## src/rtl/dmem_bus_bridge_pkg.sv

```systemverilog
// Shared definitions for the MEM-stage data bus bridge: FSM encoding, abort read data
// and the timeout counter width helper.
package dmem_bus_bridge_pkg;

  typedef enum logic [1:0] {
    IDLE = 2'd0,
    BUSY = 2'd1,
    DONE = 2'd2
  } dmem_state_e;

  localparam logic [31:0] DMEM_ERR_RDATA = 32'hDEAD_BEEF;

  // Counter is wide enough to hold the limit, but never narrower than 8 or wider than 16 bits.
  function automatic int dmem_cnt_width(input int limit);
    int w;
    w = $clog2(limit + 1);
    if (w < 8) w = 8;
    if (w > 16) w = 16;
    return w;
  endfunction

endpackage

```

## src/rtl/dmem_bus_bridge_if.sv

```systemverilog
// Ready-handshaked data bus between the bridge (master) and the memory system (slave).
// Handshake: bus_req/bus_we/bus_addr/bus_wdata are held stable until a cycle with
// bus_req & bus_ready, which completes the access; bus_rdata is valid in that cycle for reads.
interface dmem_bus_bridge_if #(
  parameter int ADDR_W = 32,
  parameter int DATA_W = 32
);
  logic              bus_req;
  logic              bus_we;
  logic [ADDR_W-1:0] bus_addr;
  logic [DATA_W-1:0] bus_wdata;
  logic              bus_ready;
  logic [DATA_W-1:0] bus_rdata;

  modport master (
    output bus_req, bus_we, bus_addr, bus_wdata,
    input  bus_ready, bus_rdata
  );

  modport slave (
    input  bus_req, bus_we, bus_addr, bus_wdata,
    output bus_ready, bus_rdata
  );
endinterface

```

## src/rtl/dmem_bus_bridge_timeout_cnt.sv

```systemverilog
// BUSY-cycle watchdog for the bridge; hit_o fires on the increment that reaches LIMIT.
module dmem_timeout_cnt #(
  parameter int CNT_W = 8,
  parameter int LIMIT = 255
) (
  input  logic clk,
  input  logic rst_n,
  input  logic clr_i,
  input  logic inc_i,
  output logic hit_o
);
  logic [CNT_W-1:0] cnt_q;

  always_ff @(posedge clk or negedge rst_n) begin
    if (!rst_n) begin
      cnt_q <= '0;
    end else if (clr_i) begin
      cnt_q <= '0;
    end else if (inc_i) begin
      cnt_q <= cnt_q + 1'b1;
    end
  end

  assign hit_o = inc_i & (cnt_q == CNT_W'(LIMIT - 1));
endmodule

```

## src/rtl/dmem_bus_bridge.sv

```systemverilog
// Multi-cycle bridge from the MEM stage to a ready-handshaked data bus, stalling the pipeline
// while an access is outstanding. Optional BUSY timeout/abort under `define DMEM_TIMEOUT_EN.
module dmem_bus_bridge
  import dmem_bus_bridge_pkg::*;
#(
  parameter int ADDR_W      = 32,
  parameter int DATA_W      = 32,
  parameter int TIMEOUT_CYC = 255
) (
  input  logic              clk,
  input  logic              rst_n,
  input  logic              mem_ren,
  input  logic              mem_wen,
  input  logic [ADDR_W-1:0] mem_addr,
  input  logic [DATA_W-1:0] mem_dout,
  output logic [DATA_W-1:0] mem_din,
  output logic              mem_stall,
  output logic              bus_err,
  output dmem_state_e       dbg_state_o,
  dmem_bus_bridge_if.master bus
);

  dmem_state_e       state_q, state_d;
  logic              req_q, req_d;
  logic              we_q, we_d;
  logic [ADDR_W-1:0] addr_q, addr_d;
  logic [DATA_W-1:0] wdata_q, wdata_d;
  logic [DATA_W-1:0] din_q, din_d;
  logic              mem_req;
  logic              unused_addr_lsb;

  assign mem_req         = mem_ren | mem_wen;
  assign unused_addr_lsb = ^mem_addr[1:0];

`ifdef DMEM_TIMEOUT_EN
  localparam int CNT_W = dmem_cnt_width(TIMEOUT_CYC);
  logic cnt_clr, cnt_inc, cnt_hit;
  logic err_q, err_d;

  assign cnt_clr = (state_q == IDLE) & mem_req;
  assign cnt_inc = (state_q == BUSY) & ~bus.bus_ready;

  dmem_timeout_cnt #(
    .CNT_W (CNT_W),
    .LIMIT (TIMEOUT_CYC)
  ) u_timeout_cnt (
    .clk   (clk),
    .rst_n (rst_n),
    .clr_i (cnt_clr),
    .inc_i (cnt_inc),
    .hit_o (cnt_hit)
  );

  always_ff @(posedge clk or negedge rst_n) begin
    if (!rst_n) err_q <= 1'b0;
    else        err_q <= err_d;
  end
  assign bus_err = err_q;
`else
  localparam int unused_timeout_cyc = TIMEOUT_CYC;
  assign bus_err = 1'b0;
`endif

  always_ff @(posedge clk or negedge rst_n) begin
    if (!rst_n) begin
      state_q <= IDLE;
      req_q   <= 1'b0;
      we_q    <= 1'b0;
      addr_q  <= '0;
      wdata_q <= '0;
      din_q   <= '0;
    end else begin
      state_q <= state_d;
      req_q   <= req_d;
      we_q    <= we_d;
      addr_q  <= addr_d;
      wdata_q <= wdata_d;
      din_q   <= din_d;
    end
  end

  // Request inputs are only sampled in IDLE; bus-side registers stay frozen through BUSY.
  always_comb begin
    state_d = state_q;
    req_d   = req_q;
    we_d    = we_q;
    addr_d  = addr_q;
    wdata_d = wdata_q;
    din_d   = din_q;
`ifdef DMEM_TIMEOUT_EN
    err_d   = err_q;
`endif
    case (state_q)
      IDLE: begin
        if (mem_req) begin
          state_d = BUSY;
          req_d   = 1'b1;
          we_d    = mem_wen;
          addr_d  = {mem_addr[ADDR_W-1:2], 2'b00};
          wdata_d = mem_dout;
        end
      end
      BUSY: begin
        if (bus.bus_ready) begin
          state_d = DONE;
          req_d   = 1'b0;
          if (!we_q) din_d = bus.bus_rdata;
        end
`ifdef DMEM_TIMEOUT_EN
        else if (cnt_hit) begin
          state_d = DONE;
          req_d   = 1'b0;
          err_d   = 1'b1;
          if (!we_q) din_d = DATA_W'(DMEM_ERR_RDATA);
        end
`endif
      end
      DONE:    state_d = IDLE;
      default: state_d = IDLE;
    endcase
  end

  assign mem_stall     = ((state_q == IDLE) & mem_req) | (state_q == BUSY);
  assign mem_din       = din_q;
  assign dbg_state_o   = state_q;
  assign bus.bus_req   = req_q;
  assign bus.bus_we    = we_q;
  assign bus.bus_addr  = addr_q;
  assign bus.bus_wdata = wdata_q;

endmodule

```

## src/flat_wrapper.sv

```systemverilog
// flat-port wrapper written by rule: the top's interface ports become plain ports
module dmem_bus_bridge_flat import dmem_bus_bridge_pkg::*;
#(
  parameter int ADDR_W      = 32,
  parameter int DATA_W      = 32,
  parameter int TIMEOUT_CYC = 255
)
  (clk, rst_n, mem_ren, mem_wen, mem_addr, mem_dout, mem_din, mem_stall, bus_err, dbg_state_o, bus_bus_req, bus_bus_we, bus_bus_addr, bus_bus_wdata, bus_bus_ready, bus_bus_rdata);
  dmem_bus_bridge_if #(.ADDR_W(ADDR_W), .DATA_W(DATA_W)) bus_i ();
  input  logic clk;
  input  logic rst_n;
  input  logic mem_ren;
  input  logic mem_wen;
  input  logic [ADDR_W-1:0] mem_addr;
  input  logic [DATA_W-1:0] mem_dout;
  output logic [DATA_W-1:0] mem_din;
  output logic mem_stall;
  output logic bus_err;
  output dmem_state_e dbg_state_o;
  output wire logic [$bits(bus_i.bus_req)-1:0] bus_bus_req;
  output wire logic [$bits(bus_i.bus_we)-1:0] bus_bus_we;
  output wire logic [$bits(bus_i.bus_addr)-1:0] bus_bus_addr;
  output wire logic [$bits(bus_i.bus_wdata)-1:0] bus_bus_wdata;
  input wire logic [$bits(bus_i.bus_ready)-1:0] bus_bus_ready;
  input wire logic [$bits(bus_i.bus_rdata)-1:0] bus_bus_rdata;
  assign bus_bus_req = bus_i.bus_req;
  assign bus_bus_we = bus_i.bus_we;
  assign bus_bus_addr = bus_i.bus_addr;
  assign bus_bus_wdata = bus_i.bus_wdata;
  assign bus_i.bus_ready = bus_bus_ready;
  assign bus_i.bus_rdata = bus_bus_rdata;
  dmem_bus_bridge #(.ADDR_W(ADDR_W), .DATA_W(DATA_W), .TIMEOUT_CYC(TIMEOUT_CYC)) u_core (.clk(clk), .rst_n(rst_n), .mem_ren(mem_ren), .mem_wen(mem_wen), .mem_addr(mem_addr), .mem_dout(mem_dout), .mem_din(mem_din), .mem_stall(mem_stall), .bus_err(bus_err), .dbg_state_o(dbg_state_o), .bus(bus_i));
endmodule
```

## config.mk

```make
export PLATFORM = asap7
export DESIGN_NAME = dmem_bus_bridge_flat
export DESIGN_NICKNAME = d
export VERILOG_FILES = /design/src/rtl/dmem_bus_bridge_pkg.sv /design/src/rtl/dmem_bus_bridge_if.sv /design/src/rtl/dmem_bus_bridge_timeout_cnt.sv /design/src/rtl/dmem_bus_bridge.sv /design/src/flat_wrapper.sv
export SDC_FILE = /design/constraint.sdc
export NUM_CORES = 1
export LEC_CHECK = 0
export ABC_AREA = 1
export BUFFER_PORTS_ARGS = -buffer_cell BUFx3_ASAP7_75t_R
export CAP_MARGIN = 20
export CORE_MARGIN = 3
export CORE_UTILIZATION = 55
export CORNER = WC
export CTS_CLUSTER_DIAMETER = 15
export DETAILED_ROUTE_END_ITERATION = 8
export GPL_TIMING_DRIVEN = 0
export PLACE_DENSITY = 0.87
export SLEW_MARGIN = 20
export SYNTH_ARGS = -nofsm -noshare
export SYNTH_HDL_FRONTEND = slang
export SYNTH_SLANG_ARGS = --single-unit
```

## constraint.sdc

```tcl
# times in ps, capacitances in fF
create_clock -name clk -period 580 [get_ports clk]
set_clock_uncertainty 5 [all_clocks]
set_input_delay 87 -clock clk [delete_from_list [all_inputs] [get_ports clk]]
set_output_delay 87 -clock clk [all_outputs]
set_load 2 [all_outputs]
```

## asap7_excerpts/config.mk

```make
# From asap7/config.mk (excerpt)
# The design's config.mk overrides what is set with ?=.
export DONT_USE_CELLS          = *x1p*_ASAP7* *xp*_ASAP7*
export DONT_USE_CELLS          += SDF* ICG*
export IO_PLACER_H             ?= M4
export IO_PLACER_V             ?= M5
export PLACE_DENSITY ?= 0.60
export MIN_ROUTING_LAYER       ?= M2
export MIN_CLK_ROUTING_LAYER   ?= M4
export MAX_ROUTING_LAYER       ?= M7
```

## asap7_excerpts/tech.lef

```lef
# From asap7/lef/asap7_tech_1x_201209.lef (excerpt)
LAYER M1
  TYPE ROUTING ;
  DIRECTION VERTICAL ;
  PITCH 0.036 ;
  WIDTH 0.018 ;
END M1
LAYER M2
  TYPE ROUTING ;
  DIRECTION HORIZONTAL ;
  WIDTH 0.018 ;
  PITCH 0.045 0.036 ;
END M2
LAYER M3
  TYPE ROUTING ;
  DIRECTION VERTICAL ;
  PITCH 0.036 ;
  WIDTH 0.018 ;
END M3
LAYER M4
  TYPE ROUTING ;
  DIRECTION HORIZONTAL ;
  PITCH 0.048 ;
  WIDTH 0.024 ;
END M4
LAYER M5
  TYPE ROUTING ;
  DIRECTION VERTICAL ;
  PITCH 0.048 ;
  WIDTH 0.024 ;
END M5
LAYER M6
  TYPE ROUTING ;
  DIRECTION HORIZONTAL ;
  PITCH 0.064 ;
  WIDTH 0.032 ;
END M6
LAYER M7
  TYPE ROUTING ;
  DIRECTION VERTICAL ;
  PITCH 0.064 ;
  WIDTH 0.032 ;
  TYPE ROUTING ;
  DIRECTION VERTICAL ;
END M7
# From asap7/lef/asap7sc7p5t_28_R_1x_220121a.lef (excerpt)
SITE asap7sc7p5t
  CLASS CORE ;
  SIZE 0.054 BY 0.270 ;
END asap7sc7p5t
```

## asap7_excerpts/setRC.tcl

```tcl
# From asap7/setRC.tcl (excerpt)
# kohm/um and fF/um, for estimates until the routed wires are extracted.
set_layer_rc -layer M2 -resistance 4.62311E-02 -capacitance 1.84542E-01
set_layer_rc -layer M3 -resistance 3.63251E-02 -capacitance 1.53955E-01
set_layer_rc -layer M4 -resistance 2.03083E-02 -capacitance 1.89434E-01
set_layer_rc -layer M5 -resistance 1.93005E-02 -capacitance 1.71593E-01
set_layer_rc -layer M6 -resistance 1.18619E-02 -capacitance 1.76146E-01
set_layer_rc -layer M7 -resistance 1.25311E-02 -capacitance 1.47030E-01
set_wire_rc -signal -resistance 3.23151E-02 -capacitance 1.73323E-01
set_wire_rc -clock -resistance 5.13971E-02 -capacitance 1.44549E-01
```

## asap7_excerpts/cells.lib

```liberty
/* Parts of the Liberty data used for synthesis and timing (excerpt, values as in the source).
   Cells: for some kinds of gate, the type with the most instances after synthesis of the first run.
   It also covers part of the worst setup path after layout of the first run. Some of that path's
   arcs have their delay table, with only the index points near the path's slews and loads. Where
   several tables fit an arc's edges, the slowest sets its delay; tables that set no delay on this
   path are left out. Further tables are examples, with their first few index points only. Units and
   nominal conditions, the same in each file, are given once. Everything else is left out. */
/* asap7/lib/NLDM/asap7sc7p5t_AO_RVT_SS_nldm_211120.lib.gz */
library (asap7sc7p5t_AO_RVT_SS_nldm_211120) {
  delay_model : table_lookup;
  capacitive_load_unit (1,ff);
  leakage_power_unit : "1pW";
  time_unit : "1ps";
  voltage_unit : "1V";
  nom_temperature : 100;
  nom_voltage : 0.63;
  operating_conditions (PVT_0P63V_100C) {
    process : 1;
    temperature : 100;
    voltage : 0.63;
  }
  lu_table_template (delay_template_7x7_x1) {
    variable_1 : input_net_transition;
    variable_2 : total_output_net_capacitance;
  }
  cell (AO21x1_ASAP7_75t_R) {
    area : 0.08748;
    pin (Y) {
      direction : output;
      function : "(A1 * A2) + (B)";
      max_capacitance : 46.08;
      timing () {
        related_pin : "B";
        timing_sense : positive_unate;
        timing_type : combinational;
        when : "(!A1 * A2)";
        cell_fall (delay_template_7x7_x1) {
          index_1 ("20, 40");
          index_2 ("0.72, 1.44");
          values ( \
            "34.9007, 39.5338", \
            "39.6074, 44.2429" \
          );
        }
      }
    }
    pin (A1) {
      direction : input;
      capacitance : 0.514506;
      rise_capacitance : 0.514506;
      fall_capacitance : 0.50706;
    }
    pin (A2) {
      direction : input;
      capacitance : 0.528252;
      rise_capacitance : 0.528014;
      fall_capacitance : 0.528252;
    }
    pin (B) {
      direction : input;
      capacitance : 0.529141;
      rise_capacitance : 0.525341;
      fall_capacitance : 0.529141;
    }
  }
}
/* asap7/lib/NLDM/asap7sc7p5t_INVBUF_RVT_SS_nldm_220122.lib.gz */
library (asap7sc7p5t_INVBUF_RVT_SS_nldm_211120) {
  lu_table_template (delay_template_7x7_x1) {
    variable_1 : input_net_transition;
    variable_2 : total_output_net_capacitance;
  }
  cell (BUFx3_ASAP7_75t_R) {
    area : 0.08748;
    pin (Y) {
      direction : output;
      function : "A";
      max_capacitance : 92.16;
      timing () {
        related_pin : "A";
        timing_sense : positive_unate;
        timing_type : combinational;
        cell_fall (delay_template_7x7_x1) {
          index_1 ("10, 20");
          index_2 ("1.44, 2.88, 5.76");
          values ( \
            "26.432, 29.8185, 35.4588", \
            "30.0864, 33.4763, 39.1304" \
          );
        }
      }
    }
    pin (A) {
      direction : input;
      capacitance : 0.587707;
      rise_capacitance : 0.587656;
      fall_capacitance : 0.587707;
    }
  }
  cell (BUFx6f_ASAP7_75t_R) {
    area : 0.1458;
    pin (Y) {
      direction : output;
      function : "A";
      max_capacitance : 184.32;
      timing () {
        related_pin : "A";
        timing_sense : positive_unate;
        timing_type : combinational;
        cell_fall (delay_template_7x7_x1) {
          index_1 ("20, 40");
          index_2 ("5.76, 11.52, 23.04");
          values ( \
            "32.1925, 37.8381, 47.8333", \
            "39.0962, 44.7122, 54.6717" \
          );
        }
      }
    }
    pin (A) {
      direction : input;
      capacitance : 1.11924;
      rise_capacitance : 1.11924;
      fall_capacitance : 1.11802;
    }
  }
  cell (INVx1_ASAP7_75t_R) {
    area : 0.04374;
    leakage_power () {
      value : 707.158;
    }
    pin (Y) {
      direction : output;
      function : "!A";
      max_capacitance : 46.08;
    }
    pin (A) {
      direction : input;
      capacitance : 0.578766;
      rise_capacitance : 0.578766;
      fall_capacitance : 0.578112;
    }
  }
}
/* asap7/lib/NLDM/asap7sc7p5t_OA_RVT_SS_nldm_211120.lib.gz */
library (asap7sc7p5t_OA_RVT_SS_nldm_211120) {
  cell (OAI21x1_ASAP7_75t_R) {
    area : 0.11664;
    leakage_power () {
      value : 1909.21;
    }
    pin (Y) {
      direction : output;
      function : "(!A1 * !A2) + (!B)";
      max_capacitance : 46.08;
    }
    pin (A1) {
      direction : input;
      capacitance : 1.02824;
      rise_capacitance : 1.02824;
      fall_capacitance : 1.01848;
    }
    pin (A2) {
      direction : input;
      capacitance : 0.874367;
      rise_capacitance : 0.874367;
      fall_capacitance : 0.872499;
    }
    pin (B) {
      direction : input;
      capacitance : 1.16756;
      rise_capacitance : 1.16664;
      fall_capacitance : 1.16756;
    }
  }
}
/* asap7/lib/NLDM/asap7sc7p5t_SEQ_RVT_SS_nldm_220123.lib */
library (asap7sc7p5t_SEQ_RVT_SS_nldm_220123) {
  lu_table_template (delay_template_7x7) {
    variable_1 : input_net_transition;
    variable_2 : total_output_net_capacitance;
  }
  power_lut_template (passive_power_template_7x1) {
    variable_1 : input_transition_time;
  }
  cell (DFFASRHQNx1_ASAP7_75t_R) {
    area : 0.37908;
    leakage_power () {
      value : 4004.39;
    }
    pin (QN) {
      direction : output;
      function : "IQN";
      max_capacitance : 46.08;
      timing () {
        related_pin : "CLK";
        timing_sense : non_unate;
        timing_type : rising_edge;
        cell_fall (delay_template_7x7) {
          index_1 ("10, 20, 40");
          index_2 ("5.76, 11.52");
          values ( \
            "126.286, 158.988", \
            "129.978, 162.66", \
            "136.878, 169.595" \
          );
        }
      }
    }
    pin (CLK) {
      direction : input;
      capacitance : 0.433982;
      rise_capacitance : 0.433982;
      fall_capacitance : 0.433396;
      internal_power () {
        when : "(!D * !RESETN * !SETN * !QN)";
        rise_power (passive_power_template_7x1) {
          index_1 ("5, 10");
          values ( \
            "0.212268, 0.210696" \
          );
        }
      }
    }
    pin (D) {
      direction : input;
      capacitance : 0.527811;
      rise_capacitance : 0.527811;
      fall_capacitance : 0.521693;
    }
    pin (RESETN) {
      direction : input;
      capacitance : 0.704025;
      rise_capacitance : 0.704025;
      fall_capacitance : 0.701066;
    }
    pin (SETN) {
      direction : input;
      capacitance : 1.02641;
      rise_capacitance : 1.02641;
      fall_capacitance : 1.0259;
    }
    ff (IQN,IQNN) {
      clear : "!SETN";
      clocked_on : "CLK";
      next_state : "!D";
      preset : "!RESETN";
    }
  }
}
/* asap7/lib/NLDM/asap7sc7p5t_SIMPLE_RVT_SS_nldm_211120.lib.gz */
library (asap7sc7p5t_SIMPLE_RVT_SS_nldm_211120) {
  lu_table_template (delay_template_7x7_x1) {
    variable_1 : input_net_transition;
    variable_2 : total_output_net_capacitance;
  }
  cell (NAND2x2_ASAP7_75t_R) {
    area : 0.1458;
    leakage_power () {
      value : 2039.79;
    }
    pin (Y) {
      direction : output;
      function : "(!A) + (!B)";
      max_capacitance : 92.16;
      timing () {
        related_pin : "A";
        timing_sense : negative_unate;
        timing_type : combinational;
        cell_rise (delay_template_7x7_x1) {
          index_1 ("80, 160, 320");
          index_2 ("1.44, 2.88");
          values ( \
            "36.1558, 43.7543", \
            "49.1824, 59.5327", \
            "67.3829, 81.1114" \
          );
        }
      }
    }
    pin (A) {
      direction : input;
      capacitance : 1.79122;
      rise_capacitance : 1.79122;
      fall_capacitance : 1.73033;
    }
    pin (B) {
      direction : input;
      capacitance : 1.91095;
      rise_capacitance : 1.91095;
      fall_capacitance : 1.90864;
    }
  }
  cell (NOR2x2_ASAP7_75t_R) {
    area : 0.1458;
    pin (Y) {
      direction : output;
      function : "(!A * !B)";
      max_capacitance : 92.16;
      timing () {
        related_pin : "A";
        timing_sense : negative_unate;
        timing_type : combinational;
        cell_fall (delay_template_7x7_x1) {
          index_1 ("20, 40, 80, 160");
          index_2 ("2.88, 5.76, 11.52");
          values ( \
            "21.0261, 28.1682, 42.2903", \
            "28.217, 35.8655, 49.7861", \
            "38.6908, 49.063, 65.4783", \
            "53.5705, 68.2918, 90.2638" \
          );
        }
      }
    }
    pin (A) {
      direction : input;
      capacitance : 1.81013;
      rise_capacitance : 1.75854;
      fall_capacitance : 1.81013;
    }
    pin (B) {
      direction : input;
      capacitance : 1.92722;
      rise_capacitance : 1.92722;
      fall_capacitance : 1.9247;
    }
  }
}
```

After elaboration in Yosys (flattened, before gate mapping)
Cells that the tools add are included.

cells by class
  bitwise operators = 4
  reductions and logical operators = 6
  eq/ne operators = 3
  muxes and demuxes = 6

operators with widths
  cell                                                                    number
  3-bit AND reduction                                                     2
  2-bit 2-to-1 mux                                                        2
  2-bit one-hot mux with 2 select lines                                   1
  2-bit AND reduction                                                     2
  2-bit by 1-bit equality test with 1-bit output (second input constant)  1
  2-bit zero test                                                         1
  1-bit 2-to-1 mux                                                        2
  2-bit by 1-bit != test with 1-bit output (second input constant)        1
  2-bit != test (second input constant)                                   1
  1-bit OR                                                                2
  1-bit one-hot mux with 2 select lines                                   1
  2-bit nonzero test                                                      1
  1-bit bitwise AND                                                       1
  1-bit inverter                                                          1

word-level totals
  logic and storage cells = 25
  flip-flop bits (word level) = 98
  output and inout bits = 102
  bits of input ports = 101

Logic depth before layout (Yosys ltp)
Gate-level depths: netlist of the first run.

  word-level depth = 3
  mapped depth = 6
  mapped depth without buffers = 4

Worst setup path after synthesis of the first run
No wires, ideal clock.

  path type = reg-to-output
  start point = register u_core.state_q[1], in the netlist u_core.dbg_state_o[1]
  end point = output port mem_stall
  data required time = 488.0 ps
  buffers on the path = 1
  stages on the path, launching flop included = 5
  data arrival time = 278.3 ps
  path slack = 209.7 ps
  cell sequence = DFFASRHQNx1 -> NAND2x2 -> NOR2x2 -> BUFx6f -> AO21x1

between the ends
  word-level cells in the longest chain between the ends = 3
  elaborated cells between the ends (all ways) = 4

ends and longest elaborated chain
  element                   line                    source
  start: declaration        dmem_bus_bridge.sv:23   dmem_state_e state_q, state_d;
  start signal: assignment  dmem_bus_bridge.sv:73   state_q <= state_d;
  2-bit zero test           dmem_bus_bridge.sv:123  assign mem_stall = ((state_q == IDLE) & mem_req) | (state_q == BUSY);
  1-bit bitwise AND         dmem_bus_bridge.sv:123
  1-bit OR *                dmem_bus_bridge.sv:123
  end: declaration          flat_wrapper.sv:17      output logic mem_stall;

Mark *: on every way between the ends. The rest lies on a longest branch, timed or not.

Worst setup path after layout of the first run
Same ends and word-level chain as after synthesis.

Cells and area after synthesis of the first run, for the excerpt's cell types
cells by type
  cell              number  total area (um2)
  INVx1             129     5.642
  OAI21x1           127     14.813
  DFFASRHQNx1       98      37.150
  NAND2x2           48      6.998
  BUFx3             7       0.612
  AO21x1            3       0.262
  NOR2x2            2       0.292
  BUFx6f            1       0.146
  other types (10)  42      5.074
  total             457     70.990

Cell delays on the worst setup path of the routed design of the first run
With extracted wires. A load is pins plus wire; the timer also models wire resistance, so a delay can differ from the table's value at that load.

launch
  path type = reg-to-output
  clock arrival at the launching flip-flop = 94.0 ps

arcs
  cell         arc        edge in and out  wire delay to the input (ps)  input slew (ps)  output load (fF)  arc delay (ps)  arrival at the output (ps)
  DFFASRHQNx1  CLK to QN  rise to fall     0.0                           38.8             6.74              141.8           235.9
  NAND2x2      A to Y     fall to rise     0.4                           98.7             1.84              41.4            277.7
  NOR2x2       A to Y     rise to fall     0.1                           43.9             4.14              32.5            310.4
  BUFx6f       A to Y     fall to fall     0.3                           34.5             9.99              40.9            351.6
  AO21x1       B to Y     fall to fall     0.9                           25.7             0.60              35.5            388.0
  BUFx3        A to Y     fall to fall     0.0                           16.4             3.19              32.5            420.5

end of the path
  data arrival time = 421.4 ps
  data required time = 488.0 ps
  path slack = 66.6 ps

==> results of run 1 <==
==> path summary, 6_finish.rpt <==
kind	startpoint	end	slack, ps	cells past startpoint
max in group asynchronous	rst_n	u_core.mem_din[23]$_DFFE_PN0P_	394	4
min in group asynchronous	rst_n	u_core.bus.bus_addr[26]$_DFFE_PN0P_	18	2
max	u_core.dbg_state_o[1]$_DFFE_PN0P_	mem_stall	67	5
min reg2reg	u_core.bus.bus_wdata[16]$_DFFE_PN0P_	u_core.bus.bus_wdata[16]$_DFFE_PN0P_	75	1
max reg2reg	u_core.dbg_state_o[1]$_DFFE_PN0P_	u_core.bus.bus_wdata[15]$_DFFE_PN0P_	216	5
min	bus_bus_rdata[11]	u_core.mem_din[11]$_DFFE_PN0P_	5	3
==> area by class of cell <==
cell class | instances | area [um^2] | area share, %
flip-flops and latches | 98 | 37.1 | 37.4
multi-input cells | 199 | 24.4 | 24.6
repair buffers | 225 | 19.8 | 20.0
inverters | 132 | 5.85 | 5.89
tie cells | 101 | 4.42 | 4.45
plain buffers | 26 | 3.47 | 3.50
well taps | 82 | 2.39 | 2.41
clock buffers | 15 | 1.62 | 1.63
clock inverters | 1 | 0.0729 | 0.0735
==> registers in the layout, summed over array words and instances, names as in the netlist <==
signal,count
u_core.bus.bus_addr,30
u_core.bus.bus_req,1
u_core.bus.bus_wdata,32
u_core.bus.bus_we,1
u_core.dbg_state_o,2
u_core.mem_din,32
==> metrics by stage <==
| stage | total power [mW] | worst slack (ps) | std cells | hold slack, ps | area [um^2] |
|---|---|---|---|---|---|
| floorplan | 0.623 | 210 | 556 | 53.8 | 75.3 |
| global placement | 0.792 | 177 | 835 | 75.8 | 94.9 |
| detailed placement | 0.803 | 175 | 837 | 76.5 | 95.6 |
| CTS | 0.887 | 63.1 | 854 | 1.50 | 97.4 |
| global route | 0.918 | 50.9 | 879 | -0.457 | 99.2 |
| finish | 0.878 | 66.6 | 879 | 5.39 | 99.2 |
==> per-layer routing <==
layer,wire [um],up-vias,share of wire [%]
M2,537,2586,29
M7,0,-,0
M6,0,0,0
M5,158,0,8.5
M1,-,1913,-
M3,762,379,41
M4,406,117,22
==> synthesized netlist by cell type, drive strengths merged <==
master	number	area share (%)
TIELO	1	0.062
AO21	3	0.37
OAI21	127	21
TIEHI	1	0.062
NAND3	2	0.82
BUF	26	4.9
NOR2	3	0.53
INV	132	8.2
NAND2	64	12
DFFASRHQN	98	52
==> cells in the final DEF, fill, tap and decap left out <==
cell type	synthesis	final
BUFx6f	1	1
NOR2x2	2	2
AO21x1	3	3
DFFASRHQNx1	98	98
BUFx16f	0	2
BUFx12f	6	6
OAI21x1	127	127
TIELOx1	1	3
BUFx5	0	1
NAND2x1	16	16
BUFx4f	6	6
BUFx2	6	36
NAND3x2	2	2
BUFx3	7	203
INVx2	1	1
BUFx10	0	2
INVx1	129	129
TIEHIx1	1	98
INVx3	2	3
NAND2x2	48	48
BUFx4	0	9
NOR2x1	1	1
==> where the power goes <==
part | internal [mW] | switching, mW
clock | 0.0389 | 0.0477
combinational | 0.210 | 0.269
sequential | 0.264 | 0.0481
total | 0.512 | 0.365
==> logic make-up (layout without fill, tap and decap cells) <==
group / count (synthesis) / in the layout / synth area share [%]
buffers and inverters: 158 / 399 / 13.1
AOI/OAI and AO/OA: 130 / 130 / 21.2
DFF: 98 / 98 / 52.3
and+or+nand+nor: 69 / 69 / 13.2
other: 2 / 101 / 0.123
==> critical path: stages (launching register included) <==
cell and delay (ps):
DFFASRHQNx1 142, NAND2x2 41, NOR2x2 33, BUFx6f 41, AO21x1 35, BUFx3 32
==> results.json, run 1 <==
{
  "via_per_inst": 5.68,
  "setup.worst_path.start_class": "flop",
  "peakVddDrop_uv": 6340,
  "postCtsHoldBufs": 1,
  "max_slew.worst_pin.slew_ps": 120,
  "cts_htree_levels": 3,
  "cts_buffer_depth": 2,
  "critPathMaxFanout": 10,
  "critPathRequiredTime_ps": 488,
  "place_congestion": 0.535,
  "slew_viol_final": 0,
  "grt_max_degree": 40,
  "num_rows": 41,
  "root_buffer": "BUFx4",
  "drc_errors": 0,
  "fin_crit_ps": 513,
  "relSlewSlack_pct": 62.6,
  "die-height_um": 17.4,
  "hold_viol": 0,
  "path_clk_slew_ps": 39,
  "insertion_delay_ps": 94,
  "worst-setup-path-type": "flop to output port",
  "die_w_um": 17.4,
  "synth_cells": 457,
  "cts_setup_buffers": 0,
  "yosys_warnings": 1,
  "dp_hpwl_um": 1610,
  "p_leak_nw": 983,
  "mappedNetlistArea_um2": 71.0,
  "ys_types": 18,
  "wl_per_cell_um": 2.12,
  "fin_tns_setup_ps": 0,
  "timing.fmax_ghz": 1.95,
  "fill_cells": 572,
  "seq_area_frac_synth_pct": 52.3,
  "grt_pass1_vias": 4751,
  "drtAntennaViolNets": 0,
  "finish.net_count": 893,
  "avgSynthCellArea_um2": 0.155,
  "m4_usage_pct": 7.50,
  "drt-pass1-iter-count": 3,
  "cts_made_buffers": 9,
  "layout-drive-gt1-share_pct": 40.4,
  "finalCritPeriodShare_pct": 88.5,
  "cp_data_arrival_time_ps": 421,
  "min_path_type": "primary input to flop",
  "grt.busiest_layer": "M2",
  "wirelength_um": 1870,
  "die-area_um2": 301,
  "grt_pass1_wl_um": 2780,
  "antenna_cells": 0,
  "via_count": 4995,
  "post-route-util_pct": 79.4,
  "grt_use_m3_pct": 12.4,
  "ys_seq_elements": 98,
  "powerDensity_nw_per_um2": 8850,
  "clock-sinks": 98,
  "grt_usage_pct": 7.44,
  "setup_viol": 0,
  "syn_to_final_growth_pct": 39.7,
  "max_cap_violations": 0,
  "critPathCaptureType": "output port",
  "io_pins": 203,
  "start_util_pct": 56.8,
  "status": "completed",
  "rsz0062_at_grt": "false",
  "grt_remaining_overflow": 0,
  "portBuffers": 197,
  "grt_util_m2_pct": 13.4,
  "dr.first_iter.drc_count": 113,
  "cts_repair_resize_count": 0,
  "coreArea_um2": 125,
  "cts_tree": "built"
}
Note: power is estimated with default switching activity, not from simulation.
==> run 2, diff against run 1 <==
Settings changed: CAP_MARGIN 20 to unset, CORE_MARGIN 3 to unset.
==> results.json, run 2 (same netlist as run 1, synthesis figures left out) <==
{
  "crit_start": "u_core.dbg_state_o[1]$_DFFE_PN0P_",
  "layout-drive-gt1-share_pct": 42.8,
  "finish.net_count": 926,
  "clock-sinks": 98,
  "via_count": 5270,
  "min_path_type": "primary input to flop",
  "dr.first_iter.drc_count": 133,
  "fill_cells": 522,
  "cp_data_arrival_time_ps": 430,
  "relSlewSlack_pct": 59.3,
  "drc_errors": 0,
  "cts_tree": "built",
  "die-area_um2": 179,
  "worstReg2RegStart": "u_core.dbg_state_o[1]$_DFFE_PN0P_",
  "die_w_um": 13.4,
  "setup_viol": 0,
  "grt_pass1_vias": 4980,
  "critPathCaptureType": "output port",
  "max_cap_violations": 0,
  "powerDensity_nw_per_um2": 8720,
  "drt-pass1-iter-count": 2,
  "layout_setup_ws_ps": 58.1,
  "holdCritStartpoint": "mem_dout[16]",
  "wl_m3_um": 779,
  "dp_hpwl_um": 1240,
  "cts_repair_resize_count": 0,
  "grt_pass1_wl_um": 2400,
  "hold_viol": 0,
  "holdPathEnd": "u_core.bus.bus_wdata[16]$_DFFE_PN0P_",
  "r2r_end": "u_core.bus.bus_wdata[9]$_DFFE_PN0P_",
  "cts_made_buffers": 9,
  "fin_crit_ps": 522,
  "dr_wl_m4_um": 226,
  "cts_htree_levels": 3,
  "critPathMaxFanout": 10,
  "grt_max_degree": 37,
  "hold_path_depth": 3,
  "portBuffers": 197,
  "timing.fmax_ghz": 1.92,
  "peakVddDrop_uv": 7770,
  "rsz0062_at_grt": "false",
  "reg2reg_depth": 5,
  "worst-setup-path-type": "flop to output port",
  "io_pins": 203,
  "wl_m2_um": 508,
  "max_slew.worst_pin.slew_ps": 130,
  "regToRegSetupSlack_ps": 211,
  "die-height_um": 13.4,
  "start_util_pct": 56.8,
  "wirelength_um": 1620,
  "place_congestion": 0.548,
  "grt_usage_pct": 10.5,
  "antenna_cells": 0,
  "setup.worst_path.start_class": "flop",
  "status": "completed",
  "syn_to_final_growth_pct": 43.5,
  "final_common_cell": "BUFx3",
  "root_buffer": "BUFx4",
  "cts_buffer_depth": 2,
  "place_ws_ps": 170,
  "insertion_delay_ps": 98,
  "path_clk_slew_ps": 41,
  "num_rows": 41,
  "coreArea_um2": 125,
  "via_per_inst": 5.78,
  "slew_viol_final": 0,
  "layout_common_cells": "BUFx3 (203), INVx1 (129), OAI21x1 (127), DFFASRHQNx1 (98), TIEHIx1 (98)",
  "critPathRequiredTime_ps": 488,
  "wl_per_cell_um": 1.77,
  "drtAntennaViolNets": 0,
  "grt_remaining_overflow": 0,
  "finalCritPeriodShare_pct": 90.0,
  "fin_tns_setup_ps": 0,
  "p_leak_nw": 1020
}
[run 2: cell type report]
class	instances	area (um^2)	share of cell area [%]
multi-input cells	199	24.4	24.0
clock buffers	16	1.92	1.89
repair buffers	258	22.2	21.8
flip-flops and latches	98	37.1	36.5
inverters	132	5.85	5.74
well taps	82	2.39	2.35
plain buffers	26	3.47	3.41
tie cells	101	4.42	4.34
[run 2: what timing repair did]
| action | 4_1_cts | 5_1_grt |
|---|---|---|
| setup buffers | 0 | 0 |
| hold buffers | 2 | 57 |
| setup endpoints to repair | 0 | 0 |
| hold endpoints to repair | 35 | 57 |
[run 2: worst max path at each step]
stage / to / slack (ps) / depth (start not counted)
floorplan: mem_stall / 210 / 4
global placement: mem_stall / 175 / 5
detailed placement: mem_stall / 170 / 5
CTS: mem_stall / 56 / 5
global route: mem_stall / 44 / 5
finish: mem_stall / 58 / 5
[run 2: power breakdown]
part	leakage, nW	internal, mW	switching, mW	total (mW)
Clock	33.7	0.0472	0.0489	0.0962
Sequential	227	0.264	0.0496	0.313
Combinational	760	0.212	0.266	0.478
[run 2: routing by layer]
layer | vias up | GRT usage [%] | share of wire [%]
M7 | - | 0 | 0
M6 | 0 | 0 | 0
M5 | 0 | 5.29 | 6.3
M4 | 112 | 6.04 | 14
M3 | 423 | 19.5 | 48
M2 | 2756 | 21.8 | 31
M1 | 1979 | - | -
[run 2: stage by stage]
| stage | power (mW) | utilization [%] | cell area [um^2] | hold slack (ps) | instances |
|---|---|---|---|---|---|
| 2_1_floorplan | 0.623 | - | 75.3 | 53.8 | 556 |
| 3_3_place_gp | 0.781 | 76.0 | 94.9 | 76.0 | 835 |
| 3_5_place_dp | 0.793 | 76.5 | 95.6 | 76.6 | 837 |
| 4_1_cts | 0.886 | 78.2 | 97.7 | 0.124 | 855 |
| 5_1_grt | 0.921 | 81.5 | 102 | -0.634 | 912 |
| 6_report | 0.888 | 81.5 | 102 | 4.77 | 912 |
[run 2: worst max-delay path, stage by stage (launching register included)]
cell         delay [ps]
DFFASRHQNx1         143
NAND2x2              42
NOR2x2               33
BUFx6f               41
AO21x1               39
BUFx3                33
==> run 3, diff against run 2 <==
Settings changed: CORE_UTILIZATION 55 to 51, PLACE_DENSITY 0.87 to 0.82.
Clock period 580 ps to 560 ps, I/O delays scaled along.
==> results.json, run 3 (same netlist as run 1, synthesis figures left out) <==
{
  "layout-drive-gt1-share_pct": 44.6,
  "die-area_um2": 190,
  "cts_htree_levels": 3,
  "r2r_end": "u_core.bus.bus_wdata[7]$_DFFE_PN0P_",
  "drtAntennaViolNets": 0,
  "max_cap_violations": 0,
  "place_congestion": 0.573,
  "cts_setup_buffers": 0,
  "max_slew.worst_pin.slew_ps": 121,
  "syn_to_final_growth_pct": 46.2,
  "cts_tree": "built",
  "setup.worst_path.start_class": "flop",
  "start_util_pct": 51.9,
  "grt_remaining_overflow": 0,
  "holdPathEnd": "u_core.bus.bus_addr[3]$_DFFE_PN0P_",
  "fin_crit_ps": 515,
  "portBuffers": 197,
  "critPathTopFamily": "flip-flops",
  "antenna_cells": 0,
  "fin_tns_setup_ps": 0,
  "path_clk_slew_ps": 42,
  "drc_errors": 0,
  "via_per_inst": 5.77,
  "clock-sinks": 98,
  "critPathRequiredTime_ps": 471,
  "relSlewSlack_pct": 62.2,
  "regToRegSetupSlack_ps": 189,
  "cts_made_buffers": 9,
  "crit_path_cell_trace": "NAND2x2 > NOR2x2 > BUFx6f > AO21x1 > BUFx3",
  "rsz0062_at_grt": "false",
  "io_pins": 203,
  "num_rows": 43,
  "finalCritPeriodShare_pct": 91.9,
  "peakVddDrop_uv": 4080,
  "grt_max_degree": 39,
  "slowest_delay_ps": 143,
  "die-height_um": 13.8,
  "die_w_um": 13.8,
  "root_buffer": "BUFx4",
  "grt_usage_pct": 10.5,
  "dr.first_iter.drc_count": 89,
  "grt_pass1_wl_um": 2590,
  "reg2reg_depth": 5,
  "fin_area_um2": 104,
  "critPathCaptureType": "output port",
  "powerDensity_nw_per_um2": 8830,
  "dpl.cell_count": 841,
  "cp_data_arrival_time_ps": 426,
  "min_path_type": "primary input to flop",
  "path_buf_inv": 2,
  "worst-setup-path-type": "flop to output port",
  "hold_viol": 0,
  "setup_viol": 0,
  "insertion_delay_ps": 97,
  "worstReg2RegStart": "u_core.dbg_state_o[1]$_DFFE_PN0P_",
  "instances_no_fill": 944,
  "p_leak_nw": 1040,
  "timing.fmax_ghz": 1.94,
  "final_common_cell": "BUFx3",
  "drt-pass1-iter-count": 3,
  "via_count": 5445,
  "hold_path_depth": 3,
  "coreArea_um2": 137,
  "dp_hpwl_um": 1220,
  "layout_common_cells": "BUFx3 (203), INVx1 (129), OAI21x1 (127), DFFASRHQNx1 (98), TIEHIx1 (98)",
  "place_area_um2": 95.7,
  "holdCritStartpoint": "mem_addr[3]",
  "grt_pass1_vias": 5303,
  "slew_viol_final": 0,
  "status": "completed",
  "cts_buffer_depth": 2,
  "wl_per_cell_um": 1.77,
  "critPathMaxFanout": 10,
  "finish.net_count": 954,
  "critPathSlowestCell": "DFFASRHQNx1",
  "post-route-util_pct": 76.0,
  "wirelength_um": 1670
}
-- run 3: cell types whose count changed in the layout (fill, tap and decap cells not counted), sizes merged --
cell,previous run,this run
BUF,300,323
INV,132,137
-- run 3: worst max path at each step --
stage / startpoint / endpoint / slack (ps) / cells past startpoint
3_3_place_gp: u_core.dbg_state_o[1]$_DFFE_PN0P_ / mem_stall / 160 / 5
4_1_cts: u_core.dbg_state_o[1]$_DFFE_PN0P_ / mem_stall / 41 / 5
5_1_grt: u_core.dbg_state_o[1]$_DFFE_PN0P_ / mem_stall / 28 / 5
3_5_place_dp: u_core.dbg_state_o[1]$_DFFE_PN0P_ / mem_stall / 154 / 5
2_1_floorplan: u_core.dbg_state_o[1]$_DFFE_PN0P_ / mem_stall / 193 / 4
6_report: u_core.dbg_state_o[1]$_DFFE_PN0P_ / mem_stall / 45 / 5
-- run 3: through the flow --
step	hold slack (ps)	worst slack (ps)	power, mW
after floorplan	50.8	193	0.645
after global placement	75.9	160	0.810
after detailed placement	76.8	154	0.820
after CTS	0.104	41.0	0.914
after global routing	-0.664	28.1	0.952
final	6.47	45.2	0.917
-- run 3: area by class of cell --
cell class / count / area, um^2
plain buffers: 26 / 3.47
multi-input cells: 199 / 24.4
inverters: 132 / 5.85
fillers: 593 / 32.9
well taps: 86 / 2.51
repair buffers: 286 / 24.2
tie cells: 101 / 4.42
flip-flops and latches: 98 / 37.1
clock buffers: 11 / 1.30
clock inverters: 5 / 0.437
-- run 3: tightest hold or removal path: cells and delay by family --
family / cells / cell delay [ps]
buf+inv: 1 / 22
simple gates: 1 / 18
compound gates: 1 / 12
-- run 3: timing repair --
item / in CTS / in global routing
resized for setup: 0 / 0
endpoints found under the hold margin: 85 / 34
hold buffers: 53 / 34
-- run 3: report_power, final --
group          switching (mW)  total [mW]  internal (mW)  leakage (nW)
Clock                  0.0549      0.0920         0.0371          29.5
Sequential             0.0513       0.324          0.273           227
Combinational           0.279       0.500          0.221           786
-- run 3: layer usage --
layer  routed length (um)  vias up  GRT usage (%)
M7                      0        -              0
M6                      0        0              0
M5                     86        0           4.63
M4                    227       94           5.30
M3                    819      419           19.9
M2                    535     2897           22.1
M1                      -     2035              -
